--- src/rtl/prog_loader.sv ---
// Serial configuration-chain loader: takes words over valid/ready, shifts them
// MSB-first onto prog_in with a divided prog_clk, framed by prog_en.
module prog_loader #(
  parameter int unsigned CHAIN_LEN = 1000,
  parameter int unsigned DATA_W    = 8,
  parameter int unsigned CLK_DIV   = 2
) (
  input  logic              clk,
  input  logic              rst_n,
  input  logic              start,
  input  logic              abort,
  input  logic [DATA_W-1:0] s_data,
  input  logic              s_valid,
  output logic              s_ready,
  output logic              prog_in,
  output logic              prog_clk,
  output logic              prog_en,
  output logic              busy,
  output logic              done,
  output logic              aborted
);

  localparam int unsigned NWORDS = (CHAIN_LEN + DATA_W - 1) / DATA_W;
  localparam int unsigned ACC_W  = $clog2(NWORDS + 1);
  localparam int unsigned BIT_W  = $clog2(CHAIN_LEN + 1);
  localparam int unsigned PH_W   = $clog2(CLK_DIV + 1);
  localparam int unsigned SH_W   = $clog2(DATA_W + 1);

  typedef enum logic [1:0] {IDLE, SHIFT, TAIL, ABORTED} state_t;
  typedef enum logic [1:0] {PH_WAIT, PH_LOW, PH_HIGH} phase_t;

  state_t            state;
  phase_t            phase;
  logic [DATA_W-1:0] hold_data;
  logic [DATA_W-1:0] sh_word;
  logic              hold_valid;
  logic [SH_W-1:0]   sh_left;
  logic [ACC_W-1:0]  accepted;
  logic [BIT_W-1:0]  bit_cnt;
  logic [PH_W-1:0]   ph_cnt;

  logic             fire, go, kill, finish;
  logic             ph_last, last_bit, bit_avail, need_bit, issue, take_hold;
  logic             hold_valid_n, busy_n;
  logic [ACC_W-1:0] accepted_n;

  assign fire      = s_valid && s_ready;
  assign go        = start && (state == IDLE || state == ABORTED);
  assign kill      = abort && (state == SHIFT || state == TAIL);
  assign finish    = (state == TAIL) && !prog_en;
  assign ph_last   = (ph_cnt == PH_W'(CLK_DIV - 1));
  assign last_bit  = (bit_cnt == BIT_W'(CHAIN_LEN));
  assign bit_avail = (sh_left != '0) || hold_valid;

  // A new bit is wanted while waiting, or when a high phase ends with bits still to send
  assign need_bit  = (state == SHIFT) && !abort &&
                     ((phase == PH_WAIT) || (phase == PH_HIGH && ph_last && !last_bit));
  assign issue     = need_bit && bit_avail;
  assign take_hold = issue && (sh_left == '0);

  // Next-cycle view of the handshake terms so s_ready can be registered
  assign hold_valid_n = (go || kill) ? 1'b0 :
                        fire         ? 1'b1 :
                        take_hold    ? 1'b0 : hold_valid;
  assign accepted_n   = go ? '0 : accepted + ACC_W'(fire);
  assign busy_n       = go ? 1'b1 : (kill || finish) ? 1'b0 : busy;

  always_ff @(posedge clk or negedge rst_n) begin
    if (!rst_n) begin
      state      <= IDLE;
      phase      <= PH_WAIT;
      hold_data  <= '0;
      sh_word    <= '0;
      hold_valid <= 1'b0;
      sh_left    <= '0;
      accepted   <= '0;
      bit_cnt    <= '0;
      ph_cnt     <= '0;
      s_ready    <= 1'b0;
      prog_in    <= 1'b0;
      prog_clk   <= 1'b0;
      prog_en    <= 1'b0;
      busy       <= 1'b0;
      done       <= 1'b0;
      aborted    <= 1'b0;
    end else begin
      done       <= 1'b0;
      hold_valid <= hold_valid_n;
      accepted   <= accepted_n;
      busy       <= busy_n;
      s_ready    <= busy_n && !hold_valid_n && (accepted_n < ACC_W'(NWORDS));

      if (fire) hold_data <= s_data;

      // Present the next bit at the start of a low phase
      if (issue) begin
        bit_cnt <= bit_cnt + BIT_W'(1);
        if (take_hold) begin
          prog_in <= hold_data[DATA_W-1];
          sh_word <= hold_data << 1;
          sh_left <= SH_W'(DATA_W - 1);
        end else begin
          prog_in <= sh_word[DATA_W-1];
          sh_word <= sh_word << 1;
          sh_left <= sh_left - SH_W'(1);
        end
      end

      case (state)
        SHIFT: begin
          if (abort) begin
            state    <= ABORTED;
            prog_clk <= 1'b0;
            aborted  <= 1'b1;
          end else begin
            case (phase)
              PH_LOW: begin
                if (ph_last) begin
                  prog_clk <= 1'b1;
                  phase    <= PH_HIGH;
                  ph_cnt   <= '0;
                end else begin
                  ph_cnt <= ph_cnt + PH_W'(1);
                end
              end
              PH_HIGH: begin
                if (ph_last) begin
                  prog_clk <= 1'b0;
                  ph_cnt   <= '0;
                  if (last_bit) begin
                    state <= TAIL;
                    phase <= PH_WAIT;
                  end else begin
                    phase <= issue ? PH_LOW : PH_WAIT;
                  end
                end else begin
                  ph_cnt <= ph_cnt + PH_W'(1);
                end
              end
              default: begin
                if (issue) phase <= PH_LOW;
              end
            endcase
          end
        end
        TAIL: begin
          if (abort) begin
            state    <= ABORTED;
            prog_clk <= 1'b0;
            aborted  <= 1'b1;
          end else if (prog_en) begin
            if (ph_last) prog_en <= 1'b0;
            else         ph_cnt  <= ph_cnt + PH_W'(1);
          end else begin
            state <= IDLE;
            done  <= 1'b1;
          end
        end
        default: begin
          if (start) begin
            state    <= SHIFT;
            phase    <= PH_WAIT;
            prog_en  <= 1'b1;
            prog_clk <= 1'b0;
            aborted  <= 1'b0;
            bit_cnt  <= '0;
            sh_left  <= '0;
            ph_cnt   <= '0;
          end
        end
      endcase
    end
  end

endmodule

--- config.mk ---
export PLATFORM = ihp-sg13g2
export DESIGN_NAME = prog_loader
export DESIGN_NICKNAME = d
export VERILOG_FILES = /design/src/rtl/prog_loader.sv
export SDC_FILE = /design/constraint.sdc
export NUM_CORES = 1
export LEC_CHECK = 0
export BUFFER_PORTS_ARGS = -buffer_cell sg13g2_buf_2
export CORE_MARGIN = 20
export CORE_UTILIZATION = 59
export CTS_BUF_LIST = sg13g2_buf_4 sg13g2_buf_8 sg13g2_buf_16
export CTS_CLUSTER_DIAMETER = 40
export CTS_CLUSTER_SIZE = 6
export DETAILED_ROUTE_END_ITERATION = 10
export PLACE_DENSITY_LB_ADDON = 0.3
export SETUP_SLACK_MARGIN = 0.15
export SKIP_CTS_REPAIR_TIMING = 1
export SYNTH_ARGS = -nofsm -noshare
export SYNTH_HDL_FRONTEND = slang
export SYNTH_SLANG_ARGS = --single-unit
--- constraint.sdc ---
create_clock -name clk -period 1.75 [get_ports clk]
set_input_delay 0.35 -clock clk [delete_from_list [all_inputs] [get_ports clk]]
set_output_delay 0.35 -clock clk [all_outputs]
set_load 0.01 [all_outputs]
# Word level (Yosys, flattened, before mapping)
# Index checks and enable logic that the tools add are counted.
[classes]
n_addsub = 4
n_reduce_logical = 38
mux = 56
n_eq_ne = 24
n_lt_le_gt_ge = 1
bitwise_logic = 2
[op_table]
columns = ["op", "count"]
rows = [
  ["$mux W2", 18],
  ["$mux W10", 3],
  ["$mux W1", 22],
  ["$mux W4", 4],
  ["$pmux W2 S2", 4],
  ["$ne A3 B3 Y1 const B", 5],
  ["$logic_and A1 B1 Y1", 12],
  ["$ne A2 B2 Y1 const B", 6],
  ["$reduce_and A6 Y1", 2],
  ["$add A10 B1 Y10 const B", 1],
  ["$eq A10 B10 Y1 const B", 1],
  ["$reduce_and A5 Y1", 2],
  ["$mux W8", 1],
  ["$ne A4 B2 Y1 const B", 2],
  ["$ne A4 B4 Y1 const B", 2],
  ["$add A7 B1 Y7", 1],
  ["$lt A7 B7 Y1 const B", 1],
  ["$mux W7", 1],
  ["$eq A2 B1 Y1 const B", 3],
  ["$eq A2 B2 Y1 const B", 3],
  ["$logic_or A1 B1 Y1", 6],
  ["$pmux W1 S2", 3],
  ["$reduce_bool A2 Y1", 3],
  ["$logic_not A1 Y1", 4],
  ["other kinds (12)", 15],
]
[word_totals]
elab_cells = 141
output_inout_bits = 7
regBits = 51
inputBits = 13

# Longest topological paths before layout
# Gate-level depths: netlist of run 1.
[logic_depth]
word_depth = 13
mapped_depth = 8
mapped_depth_nobuf = 5

# Worst setup path before layout of run 1
# No wires, ideal clock.
[synth_timing]
path_kind = "input to register"
startpoint = "input abort"
endpoint = "register bit_cnt[8]"
path_buffers = 2
t_required_ps = 1632
stages = 7
setup_time_ps = 118
arrival_time_ps = 1196
path_slack_ps = 436
path_cell_list = "buf_2 -> inv_1 -> nand3_1 -> a221oi_1 -> buf_2 -> nand4_1 -> mux2_1"
[synth_via]
elab_chain_len = 7
[synth_lines]
columns = ["element", "line_no", "source"]
rows = [
  ["start: declaration", "11", "input logic abort,"],
  ["$logic_not A1 Y1 *", "56", "assign need_bit = (state == SHIFT) && !abort &&"],
  ["$logic_and A1 B1 Y1 * (2 in a row)", "56", ""],
  ["$logic_and A1 B1 Y1 *", "58", "assign issue = need_bit && bit_avail;"],
  ["$mux W10 *", "96", "if (issue) begin"],
  ["$mux W10", "160", "if (start) begin"],
  ["$mux W10 *", "109", "case (state)"],
  ["end signal: assignment", "97", "bit_cnt <= bit_cnt + BIT_W'(1);"],
  ["end: declaration", "39", "logic [BIT_W-1:0] bit_cnt;"],
]
# Mark *: on every way between the ends. The rest lies on a longest branch, timed or not.
# A chain may end at the register's enable or synchronous reset.

# Worst setup path after layout of run 1
[layout_timing]
startpoint = "register ph_cnt[0]"
endpoint = "register sh_left[1]"
[layout_via]
elab_chain_len = 11
[layout_lines]
columns = ["element", "line_no", "source"]
rows = [
  ["start: declaration", "40", "logic [PH_W-1:0] ph_cnt;"],
  ["start signal: assignment", "123", "ph_cnt <= ph_cnt + PH_W'(1);"],
  ["start signal: assignment", "137", "ph_cnt <= ph_cnt + PH_W'(1);"],
  ["start signal: assignment", "153", "else ph_cnt <= ph_cnt + PH_W'(1);"],
  ["$eq A2 B1 Y1 *", "51", "assign ph_last = (ph_cnt == PH_W'(CLK_DIV - 1));"],
  ["$logic_and A1 B1 Y1 * (2 in a row)", "57", "((phase == PH_WAIT) || (phase == PH_HIGH && ph_last && !last_bit));"],
  ["$logic_or A1 B1 Y1 *", "57", ""],
  ["$logic_and A1 B1 Y1 *", "56", ""],
  ["$logic_and A1 B1 Y1 *", "58", ""],
  ["$logic_and A1 B1 Y1", "59", "assign take_hold = issue && (sh_left == '0);"],
  ["$mux W4", "98", "if (take_hold) begin"],
  ["$mux W4 *", "96", ""],
  ["$mux W4", "160", ""],
  ["$mux W4 *", "109", ""],
  ["end signal: assignment", "101", "sh_left <= SH_W'(DATA_W - 1);"],
  ["end signal: assignment", "105", "sh_left <= sh_left - SH_W'(1);"],
  ["end: declaration", "37", "logic [SH_W-1:0] sh_left;"],
]
# Marks and branches as above.

==> metrics.cfg, run 1 <==
[outcome]
status = finished clean

[placement]
detailed_place_hpwl_um = 5570
place_congestion = 0.456
io_buffers = 19
dpl_worst_slack_ns = 0.212
dpl_cell_area_mm2 = 0.00487

[die]
die_area_mm2 = 0.0166
die_w_um = 129
tap-cell-count = 0
coreArea_mm2 = 0.00734
pin_count = 20
placementRows = 22
die_h_um = 129
start_util_pct = 63.5

[pwr]
vdd.ir_drop.worst_v = 0.00506
leakagePower_nw = 171
power_density_mw_per_mm2 = 679
seqPwrFrac_pct = 61.9
power.share.clock_pct = 13.1
combPwrFrac_pct = 25.0
p_int_w = 0.00261
swShare_pct = 23.5
power_switching_w = 0.000803

[clocking]
root_buffer = buf_4
cts_tree = done
numCtsBuffers = 9
clockBufferDepth = 2
h-tree-depth = 3
clk_pin_slew_ns = 0.05
clock-sinks = 50
insertion_delay_ns = 0.23

[setup_path]
cp-end-kind = flip-flop
cp_slowest_cell = nor2b_1
criticalPathCategory = flip-flop to flip-flop
cp_cell_sequence = nor2b_1 > nand3_1 > a221oi_1 > buf_1 > buf_1 > nand3_1 > a21oi_1
startpoint_type = flip-flop
required_ns = 1.86
worstPathMaxFanout = 8
crit_arrival_ns = 1.55
ff2ff_path_depth = 7
critPathMaxStageDelay_ns = 0.22

[synthesis]
yosysWarnings = 1
synth_cell_type_count = 27
post_synth_most_frequent_cells = 50 x dfrbpq_1, 24 x mux2_1, 19 x o21ai_1
synthMostInstantiatedCell = dfrbpq_1
netlist_area_mm2 = 0.00466
synth_top_area_share_pct = 52.5
ys_seq_area_share_pct = 52.5
synthFlopType = dfrbpq_1
synth_nets = 273
netlist_instances = 260
ys_seq_elements = 50
yosysTopAreaCell = dfrbpq_1
avgSynthCellArea_um2 = 17.9
synthTopCellsByArea = dfrbpq_1 53%, mux2_1 9.3%, o21ai_1 3.7%

[sta]
final_max_slew_viol_count = 0
finalSetupViolations = 0
hold_violations = 0
relSlewSlack_pct = 87.4
worst_pin_slew_ns = 0.317
fmax_ghz = 0.697
rsz0062_at_grt = no
fin_crit_sh_pct = 82.0
drv_fanout = 0
layout_setup_ws_ns = 0.315
finClkSkew_ns = 0.00575
min_period_ns = 1.43
fin_setup_tns_ns = 0

[global_routing]
antenna_found_initial = 0
grtUsageTotal_pct = 6.30
first_global_vias = 1926
grt_first_pass_wirelength_um = 11600
grt_max_degree = 9
globalRouteOverflowTotal = 0

[layout]
nNetsFinal = 314
finalInstanceArea_mm2 = 0.00503
antenna_cells = 0
area_growth_pct = 7.86
drive_gt1_share_pct = 10.5
fin_util_pct = 68.5

[route]
routed_wl_um = 7230
via_per_inst = 6.33
wl_metal3_um = 3190
vias = 1931
ant_nets = 0
drc_errors = 0
metal4_length_um = 242
wl_per_cell_um = 23.7
drtIter0Drc = 71
wl_metal2_um = 3770
dr.pass1.iters = 4

[run]
max_cap_viol_count = 0

[min_path]
hold_class = flip-flop to flip-flop
min_path_cells = 2

## power by group through the flow
| stage | Combinational [W] | Sequential, W | Clock, W |
|---|---|---|---|
| floorplan | 0.000686 | 0.00210 | 0 |
| global placement | 0.000815 | 0.00213 | 0 |
| detailed placement | 0.000847 | 0.00214 | 0 |
| CTS | 0.000850 | 0.00212 | 0.000459 |
| global route | 0.000944 | 0.00214 | 0.000494 |
| finish | 0.000855 | 0.00211 | 0.000447 |
## path summary, 6_finish.rpt
check                                            from                  endpoint  slack (ns)
worst min-delay path             sh_left[3]$_DFF_PN0_      sh_left[3]$_DFF_PN0_        0.29
min in group asynchronous                       rst_n      prog_clk$_DFFE_PN0P_        0.32
max in group asynchronous                       rst_n  hold_data[3]$_DFFE_PN0P_        0.96
worst min register to register   sh_left[3]$_DFF_PN0_      sh_left[3]$_DFF_PN0_        0.29
worst max-delay path            ph_cnt[0]$_DFFE_PN0P_      sh_left[1]$_DFF_PN0_        0.32
worst max register to register  ph_cnt[0]$_DFFE_PN0P_      sh_left[1]$_DFF_PN0_        0.32
## critical path: cells and delay by family (launching register included)
kind / cells / cell delay (ns)
simple gates: 3 / 0.49
buf+inv: 2 / 0.37
compound gates: 2 / 0.25
flops: 1 / 0.21
## placed cells by master, fill, tap and decap left out, types with 14 or more instances in the layout
| cell | Yosys | layout |
|---|---|---|
| a21oi_1 | 18 | 18 |
| and2_1 | 14 | 14 |
| buf_1 | 6 | 20 |
| buf_2 | 3 | 22 |
| dfrbpq_1 | 50 | 50 |
| inv_1 | 14 | 20 |
| mux2_1 | 24 | 24 |
| nand2_1 | 16 | 16 |
| nor2_1 | 18 | 18 |
| o21ai_1 | 19 | 19 |
## sequential cells by signal, summed over array words and instances, names as in the netlist
register	flops
busy	1
ph_cnt	2
bit_cnt	10
hold_data	8
s_ready	1
aborted	1
prog_in	1
sh_word	7
phase	2
done	1
sh_left	4
prog_clk	1
state	2
accepted	7
prog_en	1
hold_valid	1
## routing by layer
| layer | part of all wire [%] | GRT usage [%] |
|---|---|---|
| Metal2 | 52 | 16.1 |
| Metal3 | 44 | 9.87 |
| Metal4 | 3.3 | 0 |
| Metal5 | 0.35 | 0 |
## kinds of logic after synthesis
logic type                after synthesis  synth area share [%]
and+or+nand+nor                        97                  18.8
AOI/OAI and AO/OA                      53                  11.5
muxes                                  24                  9.34
DFF                                    50                  52.5
buffers and inverters                  26                  4.67
xor gates and xnor gates               10                  3.11
## cell type report
type	instances	area, um^2
Clock buffer	9	131
Clock inverter	6	32.7
Fill cell	342	2310
Inverter	14	76.2
Multi-Input combinational cell	184	2000
Sequential cell	50	2450
Timing Repair Buffer	42	345
## metrics by stage
| step | hold slack, ns | std cells | power (W) |
|---|---|---|---|
| 3_3_place_gp | 0.269 | 290 | 0.00294 |
| 5_1_grt | 0.278 | 305 | 0.00358 |
| 6_report | 0.289 | 305 | 0.00342 |
| 2_1_floorplan | 0.258 | 260 | 0.00279 |
| 4_1_cts | 0.286 | 305 | 0.00343 |
| 3_5_place_dp | 0.273 | 290 | 0.00298 |
No activity file was read; power rests on OpenSTA's default activity.
==> run 2, diff against run 1 <==
--- a/config.mk
+++ b/config.mk
@@ -7,7 +7,7 @@
 export LEC_CHECK = 0
 export BUFFER_PORTS_ARGS = -buffer_cell sg13g2_buf_2
 export CORE_MARGIN = 20
-export CORE_UTILIZATION = 59
+export CORE_UTILIZATION = 53
 export CTS_BUF_LIST = sg13g2_buf_4 sg13g2_buf_8 sg13g2_buf_16
 export CTS_CLUSTER_DIAMETER = 40
 export CTS_CLUSTER_SIZE = 6
==> constraint.sdc (replaced) <==
create_clock -name clk -period 1.3 [get_ports clk]
set_input_delay 0.26 -clock clk [delete_from_list [all_inputs] [get_ports clk]]
set_output_delay 0.26 -clock clk [all_outputs]
set_load 0.01 [all_outputs]
==> run 2 against run 1 <==
Design area rose by 4.7%. Sequential share of layout area down 1.8 points. Via count grew 3.6%. Register-to-register slack got worse by 0.19 ns. Die area rose by 7.7%. Critical endpoint is now bit_cnt[8]$_DFF_PN0_. Combinational power up 46%. Cell count is 5.6% higher. Sequential power is 36% higher. Power grew 38%. Largest cell class unchanged. Hold slack got worse by 0.071 ns.
==> metrics.cfg, run 2 (synthesis gave the netlist of run 1 again) <==
[outcome]
status = finished clean

[layout]
largest_reg_flops = 10  ; unchanged
finalInstanceArea_mm2 = 0.00527  ; +4.7%
antenna_cells = 0  ; unchanged
final_cell_mix = 40 x dfrbpq_1, 29 x buf_1, 25 x buf_2
top_regs = bit_cnt: 10 flops, hold_data: 8 flops
n_fill_cell = 423  ; +24%
area_growth_pct = 12.9
drive_gt1_share_pct = 18.3  ; +7.8 points
nNetsFinal = 331  ; +5.4%
regMostFlops = bit_cnt
layout_commonest_cell = dfrbpq_1

[setup_path]
worstPathMaxFanout = 7  ; -1
startpoint_type = flip-flop
required_ns = 1.42  ; -0.44 ns
cp-end-kind = flip-flop
crit_arrival_ns = 1.29  ; -0.26 ns
criticalPathCategory = flip-flop to flip-flop

[global_routing]
antenna_found_initial = 0  ; unchanged
grtUsageTotal_pct = 5.95  ; -0.35 points
globalRouteOverflowTotal = 0  ; unchanged
grt_first_pass_wirelength_um = 12000  ; +3.9%
grt_max_degree = 9  ; unchanged
first_global_vias = 2109  ; +9.5%

[sta]
fmax_ghz = 0.850  ; +22%
finalSetupViolations = 0  ; unchanged
relSlewSlack_pct = 88.9  ; +1.5 points
worst_pin_slew_ns = 0.279  ; -0.0372 ns
final_max_slew_viol_count = 0  ; unchanged
finClkSkew_ns = 0.00610  ; +0.000347 ns
fin_crit_sh_pct = 90.5  ; +8.5 points
drv_fanout = 0  ; unchanged
hold_violations = 0  ; unchanged
rsz0062_at_grt = yes
min_period_ns = 1.18  ; -0.259 ns
fin_setup_tns_ns = 0  ; unchanged

[route]
via_per_inst = 6.21  ; -1.9%
dr.pass1.iters = 4  ; unchanged
routed_wl_um = 7360  ; +1.7%
drtIter0Drc = 78  ; +9.9%
wl_per_cell_um = 22.8  ; -3.6%
vias = 2000  ; +3.6%
ant_nets = 0  ; unchanged
drc_errors = 0  ; unchanged

[clocking]
h-tree-depth = 3  ; unchanged
numCtsBuffers = 9  ; unchanged
cts_tree = done
clockBufferDepth = 2  ; unchanged
clock-sinks = 50  ; unchanged
clk_pin_slew_ns = 0.05  ; about the same
insertion_delay_ns = 0.23  ; about the same
root_buffer = buf_4

[pwr]
power_w = 0.00471  ; +38%
leakagePower_nw = 231  ; +35%
vdd.ir_drop.worst_v = 0.00529  ; +4.6%
power_density_mw_per_mm2 = 895  ; +32%

[die]
die_h_um = 134  ; +3.8%
start_util_pct = 54.9  ; -8.6 points
placementRows = 24  ; +9.1%
tap-cell-count = 0  ; unchanged
die_w_um = 134  ; +3.8%
die_area_mm2 = 0.0179  ; +7.7%
coreArea_mm2 = 0.00849  ; +16%
pin_count = 20  ; unchanged

[run]
max_cap_viol_count = 0  ; unchanged

[placement]
place_congestion = 0.457  ; +0.11%
detailed_place_hpwl_um = 5530  ; -0.60%
io_buffers = 19  ; unchanged
dpl_cell_area_mm2 = 0.00496  ; +1.8%

[min_path]
hold_class = input pin to flip-flop

==> run 2: changes by cell type in the layout (fill, tap and decap cells not counted), sizes merged <==
cell / before / now
buf: 51 / 68
==> run 2: routing by layer <==
layer	up-vias	track usage (%)	wire, um
Metal1	1072	-	-
Metal2	904	14.7	4020
Metal3	24	9.63	3220
Metal4	0	0.0803	117
Metal5	-	0	0
==> run 2: power breakdown <==
| part | switching, W | internal [W] | total, W |
|---|---|---|---|
| registers | 0.000194 | 0.00267 | 0.00286 |
| logic | 0.000580 | 0.000665 | 0.00125 |
| clock network | 0.000331 | 0.000269 | 0.000600 |
| total | 0.00111 | 0.00360 | 0.00471 |
==> run 2: critical path, stage by stage (launching register included) <==
cell      delay [ns]
dfrbpq_2        0.20
nor2b_2         0.13
nand3_1         0.10
a221oi_1        0.15
buf_2           0.15
nand4_1         0.15
mux2_1          0.17
==> run 2: worst paths after layout <==
path                                 startpoint                  endpoint  slack, ns  depth (start not counted)
hold / removal                        s_data[4]  hold_data[4]$_DFFE_PN0P_       0.22                          2
max in group asynchronous                 rst_n  hold_data[6]$_DFFE_PN0P_       0.68                          3
setup / recovery           state[0]$_DFFE_PN0P_      bit_cnt[8]$_DFF_PN0_       0.12                          6
hold reg to reg            sh_left[3]$_DFF_PN0_      sh_left[3]$_DFF_PN0_       0.30                          2
min in group asynchronous                 rst_n      bit_cnt[8]$_DFF_PN0_       0.27                          1
setup reg to reg           state[0]$_DFFE_PN0P_      bit_cnt[8]$_DFF_PN0_       0.12                          6
==> run 2: layout make-up <==
cell class / instances / area [um^2] / share of cell area (%)
Sequential cell: 50 / 2470 / 46.9
Multi-Input combinational cell: 184 / 2040 / 38.7
Timing Repair Buffer: 59 / 519 / 9.86
Clock buffer: 9 / 131 / 2.48
Inverter: 14 / 78.0 / 1.48
Clock inverter: 6 / 32.7 / 0.620
==> run 2: through the flow <==
stage	setup slack [ns]	utilization, %	std cells	hold slack, ns
4_1_cts	0.0639	60.3	312	0.204
3_5_place_dp	0.0502	58.4	297	0.279
2_1_floorplan	0.122	-	260	0.258
5_1_grt	0.0424	62.0	322	0.201
6_report	0.124	62.0	322	0.218
3_3_place_gp	0.0721	58.4	297	0.275
